===== src/rtl/alu_if.sv =====
`default_nettype none
// ============================================================================
//  Module   : alu_if
//  Purpose  : Request/response bundle between the execute stage and alu_seq.
//             Request side: in_valid/in_ready handshake with sel, arg1, arg2.
//             Response side: out_valid/out_ready handshake with result and
//             carry/zero flags.
//  Modports : master - pipeline side (drives requests, takes results)
//             slave  - ALU side (takes requests, drives results)
//  Revision : 1.0 - initial release
// ============================================================================
interface alu_if #(
    parameter int WIDTH = 16
);
    logic             in_valid;
    logic             in_ready;
    logic [1:0]       sel;
    logic [WIDTH-1:0] arg1;
    logic [WIDTH-1:0] arg2;
    logic             out_valid;
    logic             out_ready;
    logic [WIDTH-1:0] result;
    logic             carry_out;
    logic             zero_out;

    modport master (
        output in_valid, sel, arg1, arg2, out_ready,
        input  in_ready, out_valid, result, carry_out, zero_out
    );

    modport slave (
        input  in_valid, sel, arg1, arg2, out_ready,
        output in_ready, out_valid, result, carry_out, zero_out
    );
endinterface
`default_nettype wire


===== src/rtl/alu_seq.sv =====
`default_nettype none
// ============================================================================
//  Module   : alu_seq
//  Purpose  : Handshaked, registered ALU for the execute stage. ADD, NAND
//             and SUB complete in one cycle; MUL (sel=11) is an iterative
//             shift-add taking WIDTH cycles when ALU_MUL_EN is defined,
//             otherwise sel=11 behaves as ADD and no multiply state exists.
//  Ports    : clk  - clock, rising edge
//             rst  - asynchronous active-high reset
//             bus  - alu_if.slave (request and response handshakes)
//  Macros   : ALU_MUL_EN - enables the iterative multiplier
//  Revision : 1.0 - initial release
// ============================================================================
module alu_seq #(
    parameter int WIDTH = 16
) (
    input  logic  clk,
    input  logic  rst,
    alu_if.slave  bus
);

    typedef enum logic [0:0] {
        ST_IDLE = 1'b0,
        ST_BUSY = 1'b1
    } state_t;

    localparam logic [WIDTH:0] c_one_ext = {{WIDTH{1'b0}}, 1'b1};

    // Output registers
    logic             out_valid_q, out_valid_d;
    logic [WIDTH-1:0] result_q,    result_d;
    logic             carry_q,     carry_d;
    logic             zero_q,      zero_d;

    // Value being loaded into the output registers this cycle
    logic             ld;
    logic [WIDTH-1:0] ld_res;
    logic             ld_carry;

    logic [WIDTH:0]   add_sum;
    logic [WIDTH:0]   sub_sum;
    logic             accept;
    logic             drain;
    logic             in_ready;

    state_t           state_q;

`ifdef ALU_MUL_EN
    localparam int               CNT_W      = $clog2(WIDTH + 1);
    localparam logic [CNT_W-1:0] c_cnt_init = CNT_W'(WIDTH);
    localparam logic [CNT_W-1:0] c_cnt_one  = {{(CNT_W-1){1'b0}}, 1'b1};

    state_t             state_d;
    logic [2*WIDTH-1:0] mcand_q, mcand_d;
    logic [WIDTH-1:0]   mplr_q,  mplr_d;
    logic [2*WIDTH-1:0] acc_q,   acc_d;
    logic [CNT_W-1:0]   cnt_q,   cnt_d;
    logic [2*WIDTH-1:0] acc_sum;
`else
    // Without the multiplier the FSM never leaves IDLE.
    assign state_q = ST_IDLE;
`endif

    assign add_sum = {1'b0, bus.arg1} + {1'b0, bus.arg2};
    assign sub_sum = {1'b0, bus.arg1} + {1'b0, ~bus.arg2} + c_one_ext;

    // No path from in_valid: ready depends only on state and output slot.
    assign in_ready = !rst && (state_q == ST_IDLE) && (!out_valid_q || bus.out_ready);
    assign accept   = bus.in_valid && in_ready;
    assign drain    = out_valid_q && bus.out_ready;

    always_comb begin
        out_valid_d = out_valid_q;
        result_d    = result_q;
        carry_d     = carry_q;
        zero_d      = zero_q;
        ld          = 1'b0;
        ld_res      = '0;
        ld_carry    = 1'b0;
`ifdef ALU_MUL_EN
        state_d     = state_q;
        mcand_d     = mcand_q;
        mplr_d      = mplr_q;
        acc_d       = acc_q;
        cnt_d       = cnt_q;
        acc_sum     = '0;
`endif

        if (drain) begin
            out_valid_d = 1'b0;
        end

        if (accept) begin
            case (bus.sel)
                2'b01: begin
                    ld       = 1'b1;
                    ld_res   = ~(bus.arg1 & bus.arg2);
                    ld_carry = 1'b0;
                end
                2'b10: begin
                    ld       = 1'b1;
                    ld_res   = sub_sum[WIDTH-1:0];
                    ld_carry = sub_sum[WIDTH];
                end
`ifdef ALU_MUL_EN
                2'b11: begin
                    // Output slot is empty (or drained on this edge), so it
                    // stays empty for the whole multiply.
                    mcand_d     = {{WIDTH{1'b0}}, bus.arg1};
                    mplr_d      = bus.arg2;
                    acc_d       = '0;
                    cnt_d       = c_cnt_init;
                    state_d     = ST_BUSY;
                    out_valid_d = 1'b0;
                end
`endif
                default: begin
                    ld       = 1'b1;
                    ld_res   = add_sum[WIDTH-1:0];
                    ld_carry = add_sum[WIDTH];
                end
            endcase
        end

`ifdef ALU_MUL_EN
        if (state_q == ST_BUSY) begin
            acc_sum = acc_q + (mplr_q[0] ? mcand_q : '0);
            acc_d   = acc_sum;
            mcand_d = mcand_q << 1;
            mplr_d  = mplr_q >> 1;
            cnt_d   = cnt_q - c_cnt_one;
            if (cnt_q == c_cnt_one) begin
                ld       = 1'b1;
                ld_res   = acc_sum[WIDTH-1:0];
                ld_carry = |acc_sum[2*WIDTH-1:WIDTH];
                state_d  = ST_IDLE;
            end
        end
`endif

        if (ld) begin
            result_d    = ld_res;
            carry_d     = ld_carry;
            zero_d      = (ld_res == '0);
            out_valid_d = 1'b1;
        end
    end

    always_ff @(posedge clk or posedge rst) begin
        if (rst) begin
            out_valid_q <= 1'b0;
            result_q    <= '0;
            carry_q     <= 1'b0;
            zero_q      <= 1'b0;
        end else begin
            out_valid_q <= out_valid_d;
            result_q    <= result_d;
            carry_q     <= carry_d;
            zero_q      <= zero_d;
        end
    end

`ifdef ALU_MUL_EN
    always_ff @(posedge clk or posedge rst) begin
        if (rst) begin
            state_q <= ST_IDLE;
            mcand_q <= '0;
            mplr_q  <= '0;
            acc_q   <= '0;
            cnt_q   <= '0;
        end else begin
            state_q <= state_d;
            mcand_q <= mcand_d;
            mplr_q  <= mplr_d;
            acc_q   <= acc_d;
            cnt_q   <= cnt_d;
        end
    end
`endif

    assign bus.in_ready  = in_ready;
    assign bus.out_valid = out_valid_q;
    assign bus.result    = result_q;
    assign bus.carry_out = carry_q;
    assign bus.zero_out  = zero_q;

endmodule
`default_nettype wire


===== src/flat_wrapper.sv =====
// flat-port wrapper written by rule: the top's interface ports become plain ports
module alu_seq_flat 
#(
    parameter int WIDTH = 16
)
  (clk, rst, bus_in_valid, bus_sel, bus_arg1, bus_arg2, bus_out_ready, bus_in_ready, bus_out_valid, bus_result, bus_carry_out, bus_zero_out);
  alu_if #(.WIDTH(WIDTH)) bus_i ();
  input  logic clk;
  input  logic rst;
  input wire logic [$bits(bus_i.in_valid)-1:0] bus_in_valid;
  input wire logic [$bits(bus_i.sel)-1:0] bus_sel;
  input wire logic [$bits(bus_i.arg1)-1:0] bus_arg1;
  input wire logic [$bits(bus_i.arg2)-1:0] bus_arg2;
  input wire logic [$bits(bus_i.out_ready)-1:0] bus_out_ready;
  output wire logic [$bits(bus_i.in_ready)-1:0] bus_in_ready;
  output wire logic [$bits(bus_i.out_valid)-1:0] bus_out_valid;
  output wire logic [$bits(bus_i.result)-1:0] bus_result;
  output wire logic [$bits(bus_i.carry_out)-1:0] bus_carry_out;
  output wire logic [$bits(bus_i.zero_out)-1:0] bus_zero_out;
  assign bus_i.in_valid = bus_in_valid;
  assign bus_i.sel = bus_sel;
  assign bus_i.arg1 = bus_arg1;
  assign bus_i.arg2 = bus_arg2;
  assign bus_i.out_ready = bus_out_ready;
  assign bus_in_ready = bus_i.in_ready;
  assign bus_out_valid = bus_i.out_valid;
  assign bus_result = bus_i.result;
  assign bus_carry_out = bus_i.carry_out;
  assign bus_zero_out = bus_i.zero_out;
  alu_seq #(.WIDTH(WIDTH)) u_core (.clk(clk), .rst(rst), .bus(bus_i));
endmodule

===== config.mk =====
export PLATFORM = asap7
export DESIGN_NAME = alu_seq_flat
export DESIGN_NICKNAME = d
export VERILOG_FILES = /design/src/rtl/alu_if.sv /design/src/rtl/alu_seq.sv /design/src/flat_wrapper.sv
export SDC_FILE = /design/constraint.sdc
export NUM_CORES = 1
export LEC_CHECK = 0
export BUFFER_PORTS_ARGS = -buffer_cell BUFx2_ASAP7_75t_R
export CAP_MARGIN = 25
export CORE_UTILIZATION = 55
export CORNER = TC
export CTS_CLUSTER_DIAMETER = 20
export DETAILED_ROUTE_END_ITERATION = 7
export GPL_TIMING_DRIVEN = 0
export PLACE_DENSITY = 0.79
export SYNTH_ARGS = -nofsm -noshare
export SYNTH_HDL_FRONTEND = slang
export SYNTH_SLANG_ARGS = --single-unit

===== constraint.sdc =====
# times in ps, capacitances in fF
create_clock -name clk -period 1090 [get_ports clk]
set_clock_uncertainty 20 [all_clocks]
set_input_delay 54.5 -clock clk [delete_from_list [all_inputs] [get_ports clk]]
set_output_delay 54.5 -clock clk [all_outputs]
set_load 10 [all_outputs]

---- Yosys cells after proc, flatten, opt, wreduce, memory -nomap -nowiden ----
Cells that the tools add are included.
operators by class
  reductions and logical operators ........ 8
  mux-type cells .......................... 7
  add/sub/neg operators ................... 3
  bitwise operators ....................... 3
  eq/ne operators ......................... 2
operator list
  operator                                        count
  adder 16 x 16 -> 17 bit                         2
  inverter 16 bit                                 2
  case mux 16 bit (2 select lines)                1
  adder 17 x 1 -> 17 bit (second input constant)  1
  bitwise AND 16 bit                              1
  zero test 16 bit                                1
  two-way mux 16 bit                              1
  two-way mux 1 bit                               4
  logical AND 1 bit                               3
  == test 2 x 1 -> 1 bit (second input constant)  1
  == test 2 bit (second input constant)           1
  zero test 1 bit                                 2
  case mux 1 bit (2 select lines)                 1
  nonzero test 2 bit                              1
  logical OR 1 bit                                1
word-level totals
  word-level logic and storage cells ...... 27
  register bits after elaboration ......... 19
  input bits .............................. 38
  output and inout port bits .............. 20

---- Logic depth before layout (Yosys ltp) ----
Gate-level depths: netlist of run 1.
  depth after elaboration ................. 6
  gate-level depth with buffers ........... 13
  mapped depth without buffers ............ 13

---- Worst setup path after synthesis of run 1 ----
OpenSTA, ideal clock, no wires.
  path type ............................... input to register
  start ................................... in bus_arg2[0]
  end ..................................... reg u_core.zero_q (netlist: u_core.bus.zero_out)
  setup time .............................. 19.8 ps
  path buffers ............................ 0
  stages on the path ...................... 12
  data required time ...................... 1050.2 ps
  arrival ................................. 426.1 ps
  setup slack ............................. 624.1 ps
  cell sequence ........................... AND2x2 -> FAx1 -> INVx1 -> MAJx2 -> AO21x1 -> XNOR2x2 -> OA21x2 -> AND5x1 -> AND4x2 -> AND5x2 -> AND5x1 -> OA22x2
on the way
  word-level cells in the longest chain between the ends .. 6
  elaborated cells on any way between the ends .. 9
  those cells by class .................... 3 x add/sub; 2 x mux; 3 x bitwise; 1 x reduce/logical
ends and longest elaborated chain
  element                               line                source
  start: declaration                    flat_wrapper.sv:13  input wire logic [$bits(bus_i.arg2)-1:0] bus_arg2;
  inverter 16 bit                       alu_seq.sv:65       assign sub_sum = {1'b0, bus.arg1} + {1'b0, ~bus.arg2} + c_one_ext;
  adder 16 x 16 -> 17 bit               alu_seq.sv:65
  adder 17 x 1 -> 17 bit                alu_seq.sv:65
  case mux 16 bit (2 select lines) (*)  alu_seq.sv:94       case (bus.sel)
  two-way mux 16 bit (*)                alu_seq.sv:93       if (accept) begin
  zero test 16 bit (*)                  alu_seq.sv:144      zero_d = (ld_res == '0);
  end signal: assignment                alu_seq.sv:159      zero_q <= zero_d;
  end: declaration                      alu_seq.sv:33       logic zero_q, zero_d;
Every way passes the cells marked *; elsewhere a longest branch is shown, timed or not.
A chain may end at the register's enable or synchronous reset.

---- Worst setup path in the final report of run 1 ----
Ends and elaborated chain as after synthesis.

==> impl_results.md, run 1 <==
* Initial cell density of the core at 55.8%
* Synth Cell Area at 53.0 um2
* M2 wire length at 410 um
* Register area share after synthesis at 13.6%
* CTS resizes at 0
* Dpl ws at 580 ps
* ANT cells at 0
* DR vias at 4299
* Skew-Pair Late Insertion Delay at 44 ps
* Worst min-delay path category: in2reg
* Post-route ant nets at 0
* Total gr overflow at 0
* Max Transition Viols Final at 0
* Dpl cells at 587
* Syn avg cell area at 0.116 um2
* Die X at 11.8 um
* Critical Path Sink Type: register
* Port Buffer Count at 41
* # DRC at 0
* HP Start: bus_in_valid
* HPWL after DPL at 928 um
* H-tree depth at 1
* Status: complete, no violations
* Ys flop type: DFFASRHQNx1
* Arr. time, crit path at 471 ps
* R2R Path End: u_core.bus.zero_out$_DFFE_PP0P_
* Leakage power at 42.7 nW
* Core box area at 95.0 um2
* CP required at 1098 ps
* Crit path launch type: input pin
* Worst-path fanout max at 6
* Vias in the first global route at 3923
* Syn. warnings at 1
* Final setup TNS at 0 ps
* Via density at 7.27
* Drt first pass iters at 4
* Max VDD drop at 1020 uV
* CP Class: in2reg
* Post-CTS Hold Fix Bufs at 0
* RSZ-0062 raised after global routing: no
* FF-to-FF path depth at 9
* CTS Buf Count at 3
* Post-Layout Cell Count at 591
* Syn-to-layout area delta at 11.6%
* Routed M4 length at 129 um
* Power per cell area at 2100 nW/um2
* Wirelength, routed at 1.11 mm
* R2R setup slack at 706 ps
* Final Hold Viols at 0
* Ports at 58
* Die height at 11.8 um
* Power, Total at 0.124 mW
* Min Clock Period, post-route at 464 ps
* Global placement routability congestion at 0.556
* Hold Crit Endpoint: u_core.bus.out_valid$_DFFE_PP0P_
* Share of cells above drive strength 1 at 45.5%
* Global Route Usage Sum at 9.53%
* PnR worst setup slack at 626 ps
* Actual slew at the worst max-slew pin at 155 ps
* CTS Sinks at 19
* Synth unique cells at 49
* Crit share post-route at 42.5%
* Pin count of the biggest net entering global routing at 21
* Post-synthesis async set-or-reset flop share at 100%
* Hold Crit Depth at 2
* Postcts setup bufs at 0
* #FFs+latches synth at 19
* Final setup fails at 0
* Max Freq at 2160 MHz
* Worst-case clock buffer depth at 2
* DRT iter0 DRCs at 108
* Die area at 140 um2
* RR Startpoint: u_core.bus.out_valid$_DFFE_PP0P_
* First-pass GRT wire length at 1.78 mm
* Mapped Cells at 456
* Max-slew headroom at 51.6%
* Avg WL per Cell at 1.87 um
* Max-cap viol count at 0
* Root Buffer: BUFx2
* # nets final at 560
* Worst-path clk slew at 30 ps
* M3 wire len at 547 um
* CTS tree: done
* Rows at 36
## critical path: stages
cell and delay (ps):
BUFx2 21, AND2x2 26, FAx1 48, INVx1 22, MAJx2 41, AO21x1 27
XNOR2x2 28, OA21x2 22, AND5x1 41, AND4x2 39, AND5x2 36, AND5x1 41
OA22x2 23
## placed cells by master (no fill, tap or decap), types with 5 or more instances in the layout
cell	n
BUFx2	57
INVx1	54
NAND2x1	33
AND2x2	30
AO21x1	30
MAJx2	26
OA21x2	24
AND3x1	23
OR3x1	20
XNOR2x2	19
DFFASRHQNx1	19
TIEHIx1	19
NOR2x1	18
XOR2x2	16
OA211x2	14
AOI21x1	13
OR2x2	9
OAI21x1	8
BUFx3	6
BUFx6f	6
AND4x1	6
OR4x1	5
## cells in the mapped netlist (3+ instances only)
master,count,area (um2)
OA21x2,24,2.45
AND3x1,23,2.01
AOI21x1,13,1.52
OA31x2,4,0.875
DFFASRHQNx1,19,7.20
NAND2x1,33,2.89
OR4x1,5,0.510
OAI21x1,8,0.933
XNOR2x2,19,3.05
AOI22x1,4,0.583
AOI211x1,3,0.525
AO221x2,4,0.642
OR3x1,20,1.75
BUFx3,6,0.525
XOR2x2,16,2.57
AO32x1,4,0.467
AND5x1,3,0.350
OR2x2,9,0.787
BUFx2,12,0.875
OA211x2,14,1.63
NOR3x1,4,0.642
AO21x1,30,2.62
INVx1,54,2.36
BUFx6f,6,0.875
MAJx2,26,3.41
AO22x1,4,0.525
AO221x1,4,0.583
NOR2x1,18,1.57
OA22x2,4,0.583
AND4x1,6,0.612
AND2x2,30,2.62
OR5x1,3,0.350
## stage by stage
step	utilization, %	instance area [um2]	hold slack (ps)
floorplan	-	53.8	34.9
global placement	62.0	58.9	36.9
detailed placement	62.0	58.9	37.1
CTS	62.3	59.2	7.90
global route	62.3	59.2	5.78
finish	62.3	59.2	9.05
## state kept, by name, indices dropped and copies added, names as in the netlist
register	count
u_core.bus.zero_out	1
u_core.bus.out_valid	1
u_core.bus.result	16
u_core.bus.carry_out	1
## layer usage
| layer | GRT usage [%] | part of all wire, % | vias up |
|---|---|---|---|
| M7 | 0 | 0 | - |
| M6 | 0 | 0 | 0 |
| M5 | 1.20 | 1.8 | 0 |
| M4 | 1.72 | 12 | 27 |
| M3 | 20.5 | 49 | 251 |
| M2 | 22.6 | 37 | 2309 |
| M1 | - | - | 1712 |
## worst max-delay path by stage
stage	from	to	slack [ps]	depth (start not counted)
after floorplan	bus_arg2[0]	u_core.bus.zero_out$_DFFE_PP0P_	624	12
after global placement	bus_arg2[0]	u_core.bus.zero_out$_DFFE_PP0P_	584	13
after detailed placement	bus_arg2[0]	u_core.bus.zero_out$_DFFE_PP0P_	580	13
after CTS	bus_arg2[0]	u_core.bus.zero_out$_DFFE_PP0P_	626	13
after global routing	bus_arg2[0]	u_core.bus.zero_out$_DFFE_PP0P_	617	13
final	bus_arg2[0]	u_core.bus.zero_out$_DFFE_PP0P_	626	13
## cell type report
| type | count | area (um2) |
|---|---|---|
| fillers | 563 | 35.9 |
| flip-flops and latches | 19 | 7.20 |
| plain buffers | 27 | 2.74 |
| repair buffers | 41 | 2.99 |
| clock buffers | 4 | 0.292 |
| multi-input cells | 355 | 40.6 |
| well taps | 72 | 2.10 |
| tie cells | 19 | 0.831 |
| inverters | 54 | 2.36 |
## logic make-up (layout without fill, tap and decap cells)
| family | after synthesis | in the layout | synth area share, % |
|---|---|---|---|
| buffers and inverters | 81 | 126 | 9.63 |
| adders and majority gates | 29 | 29 | 7.48 |
| and+or+nand+nor | 162 | 162 | 28.8 |
| other | 1 | 19 | 0.0826 |
| DFF | 19 | 19 | 13.6 |
| AOI/OAI and AO/OA | 128 | 128 | 29.4 |
| xor gates and xnor gates | 36 | 36 | 10.9 |
## power by group
group	internal (mW)	leakage (nW)	total, mW	switching [mW]
clock	0.00375	0.273	0.00952	0.00577
combinational	0.0374	39.0	0.0890	0.0516
sequential	0.0236	3.45	0.0254	0.00180
(Power assumes the default switching activity.)
==> run 2, diff against run 1 <==
--- a/config.mk
+++ b/config.mk
@@ -5,14 +5,15 @@
 export SDC_FILE = /design/constraint.sdc
 export NUM_CORES = 1
 export LEC_CHECK = 0
+export ABC_AREA = 1
 export BUFFER_PORTS_ARGS = -buffer_cell BUFx2_ASAP7_75t_R
 export CAP_MARGIN = 25
-export CORE_UTILIZATION = 55
+export CORE_UTILIZATION = 54
 export CORNER = TC
 export CTS_CLUSTER_DIAMETER = 20
 export DETAILED_ROUTE_END_ITERATION = 7
 export GPL_TIMING_DRIVEN = 0
-export PLACE_DENSITY = 0.79
+export PLACE_DENSITY = 0.81
 export SYNTH_ARGS = -nofsm -noshare
 export SYNTH_HDL_FRONTEND = slang
 export SYNTH_SLANG_ARGS = --single-unit
==> constraint.sdc (replaced) <==
# times in ps, capacitances in fF
create_clock -name clk -period 420 [get_ports clk]
set_clock_uncertainty 20 [all_clocks]
set_input_delay 21 -clock clk [delete_from_list [all_inputs] [get_ports clk]]
set_output_delay 21 -clock clk [all_outputs]
set_load 10 [all_outputs]
==> impl_results.md, run 2 <==
* Post-CTS Hold Fix Bufs at 3 (+3)
* Post-route ant nets at 0 (unchanged)
* Clk pwr share at 7.8% (about the same)
* Min Clock Period, post-route at 348 ps
* Worst min-delay path category: in2reg
* Total gr overflow at 0 (unchanged)
* M2 wire length at 363 um (-11%)
* CP Class: reg2reg
* Largest cells by area after synthesis: DFFASRHQNx1, AOI21x1, NOR2x1, OAI21x1, NAND2x1
* Most frequent cells in the layout: NOR2x1, INVx1, NAND2x1
* Mapped Cells at 495 (+8.6%)
* Actual slew at the worst max-slew pin at 155 ps (+0.0610 ps)
* Ys flop type: DFFASRHQNx1
* Initial cell density of the core at 55.3% (-0.46 points)
* CTS tree: done
* Power, Total at 0.318 mW (+160%)
* CTS Sinks at 19 (unchanged)
* Pint at 0.144 mW (+120%)
* ANT cells at 0 (unchanged)
* Vias in the first global route at 3951 (+0.71%)
* #FFs+latches synth at 19 (unchanged)
* Die X at 11.9 um (+0.65%)
* Final setup TNS at 0 ps (unchanged)
* Final Hold Viols at 0 (unchanged)
* Share of cells above drive strength 1 at 25.6% (-20 points)
* Arr. time, crit path at 359 ps (-113 ps)
* Synth unique cells at 34 (-31%)
* Port Buffer Count at 50 (+22%)
* Pin count of the biggest net entering global routing at 20 (-4.8%)
* Psw at 0.174 mW (+190%)
* CP required at 431 ps (-667 ps)
* Drt first pass iters at 4 (unchanged)
* Max-cap viol count at 0 (unchanged)
* Postcts setup bufs at 0 (unchanged)
* Switching part of the total at 54.8% (+7.0 points)
* Via density at 6.32 (-13%)
* # DRC at 0 (unchanged)
* Status: complete, no violations
* Die height at 11.9 um (+0.65%)
* Global Route Usage Sum at 9.15% (-0.38 points)
* Syn. warnings at 1 (unchanged)
* Max VDD drop at 2640 uV (+160%)
* HPWL after DPL at 905 um (-2.6%)
* Synth Cell Area at 52.8 um2 (-0.28%)
* Skew-Pair Late Insertion Delay at 44 ps (about the same)
* Worst-case clock buffer depth at 2 (unchanged)
* Commonest non-fill, non-tap cell in the layout: NOR2x1
* Post-Layout Cell Count at 642 (+8.6%)
* M3 wire len at 497 um (-9.1%)
* DRT iter0 DRCs at 35 (-68%)
* Avg WL per Cell at 1.56 um (-17%)
* Syn avg cell area at 0.107 um2 (-8.1%)
* Global placement routability congestion at 0.544 (-2.2%)
* Max Freq at 2870 MHz
* Top-area cell type share of the netlist area at 13.6% (+0.038 points)
* Crit path launch type: register
* Crit share post-route at 82.9%
* Leakage power at 40.1 nW (-6.0%)
* CTS Buf Count at 3 (unchanged)
* Final setup fails at 0 (unchanged)
* Ports at 58 (unchanged)
* Synth top cells by count: NOR2x1, INVx1, NAND2x1, AOI21x1, OAI21x1
* Gate power share at 71.7% (about the same)
* Fillers at 563 (unchanged)
* Worst-path fanout max at 10 (+4)
* Most common cell in the netlist: NOR2x1
* H-tree depth at 1 (unchanged)
* Worst-path clk slew at 31 ps (about the same)
* Routed M4 length at 98 um (-24%)
* DR vias at 4055 (-5.7%)
* Syn-to-layout area delta at 13.3%
* Max-slew headroom at 51.6% (about the same)
* Max reg flops at 16 (unchanged)
* Reg power frac at 20.6% (about the same)
* Post-synthesis async set-or-reset flop share at 100% (unchanged)
* Dpl cells at 635 (+8.2%)
* CTS resizes at 0 (unchanged)
* Hold Slack at 1.01 ps (-8.04 ps)
* Rows at 36 (unchanged)
* Max Transition Viols Final at 0 (unchanged)
* Synth area leader: DFFASRHQNx1
* Die area at 141 um2 (+1.3%)
* Register area share after synthesis at 13.6% (+0.038 points)
* RSZ-0062 raised after global routing: no
* Critical Path Sink Type: register
* Root Buffer: BUFx2
* Wirelength, routed at 1.00 mm (-9.4%)
* # nets final at 611 (+9.1%)
* Core box area at 95.5 um2 (+0.55%)
* First-pass GRT wire length at 1.70 mm (-4.2%)
* Power per cell area at 5310 nW/um2 (+150%)
-- run 2: cell types whose count changed after synthesis, moves of 8 or more --
| cell | previous run | this run |
|---|---|---|
| AND2x2 | 30 | 22 |
| AND3x1 | 23 | 1 |
| AO21x1 | 30 | 20 |
| AOI21x1 | 13 | 61 |
| INVx1 | 54 | 77 |
| MAJx2 | 26 | 4 |
| NAND2x1 | 33 | 73 |
| NOR2x1 | 18 | 78 |
| OA211x2 | 14 | 0 |
| OA21x2 | 24 | 7 |
| OAI21x1 | 8 | 55 |
| OR3x1 | 20 | 3 |
-- run 2: layout make-up --
cell class	instances	area, um2	share of cell area, %
plain buffers	11	1.01	1.68
clock buffers	4	0.292	0.487
inverters	85	4.05	6.77
multi-input cells	379	40.5	67.7
flip-flops and latches	19	7.20	12.0
well taps	72	2.10	3.51
tie cells	19	0.831	1.39
repair buffers	53	3.86	6.45
-- run 2: worst max-delay path, stage by stage (launching register included) --
cell and delay, ps:
DFFASRHQNx1 63, INVx2 12, AO21x1 26, NOR2x1 61
OA21x2 40, OAI21x1 15, NOR2x2 15, NAND2x1 12
NOR2x1 12, NAND2x1 12, NOR3x1 16, NAND3x1 13
OAI21x1 13
-- run 2: power groups by stage --
stage,clock (mW),combinational [mW],sequential [mW]
after floorplan,0,0.191,0.0661
after global placement,0,0.225,0.0666
after detailed placement,0,0.228,0.0669
after CTS,0.0250,0.228,0.0655
after global routing,0.0266,0.238,0.0662
final,0.0247,0.228,0.0654
-- run 2: routing by layer --
layer  vias up  GRT usage [%]  share of wire (%)
M1        1685              -                  -
M2        2140           20.9                 36
M3         193           19.5                 50
M4          37           1.68                9.8
M5           0           2.19                4.2
M6           0              0                  0
M7           -              0                  0
-- run 2: per-stage QoR --
stage	setup slack [ps]	cell area (um2)	util [%]
after floorplan	71.4	53.6	-
after global placement	56.9	59.4	62.1
after detailed placement	48.8	59.4	62.1
after CTS	73.6	59.9	62.7
after global routing	61.5	59.9	62.7
final	71.8	59.9	62.7
-- run 2: final timing paths --
check | start | end | slack (ps) | cells past startpoint
setup / recovery | u_core.bus.out_valid$_DFFE_PP0P_ | u_core.bus.zero_out$_DFFE_PP0P_ | 72 | 12
hold / removal | bus_arg1[14] | u_core.bus.carry_out$_DFFE_PP0P_ | 1 | 4
setup reg to reg | u_core.bus.out_valid$_DFFE_PP0P_ | u_core.bus.zero_out$_DFFE_PP0P_ | 72 | 12
hold reg to reg | u_core.bus.result[0]$_DFFE_PP0P_ | u_core.bus.result[0]$_DFFE_PP0P_ | 36 | 1
max in group asynchronous | rst | u_core.bus.result[4]$_DFFE_PP0P_ | 341 | 3
min in group asynchronous | rst | u_core.bus.out_valid$_DFFE_PP0P_ | 8 | 3
-- run 2: kinds of logic (layout without fill, tap and decap cells) --
family / after synthesis / after routing / synth area share, %
adders and majority gates: 6 / 6 / 1.77
and+or+nand+nor: 195 / 195 / 34.2
AOI/OAI and AO/OA: 149 / 149 / 31.9
buffers and inverters: 96 / 153 / 9.58
DFF: 19 / 19 / 13.6
xor gates and xnor gates: 29 / 29 / 8.83
other: 1 / 19 / 0.0828
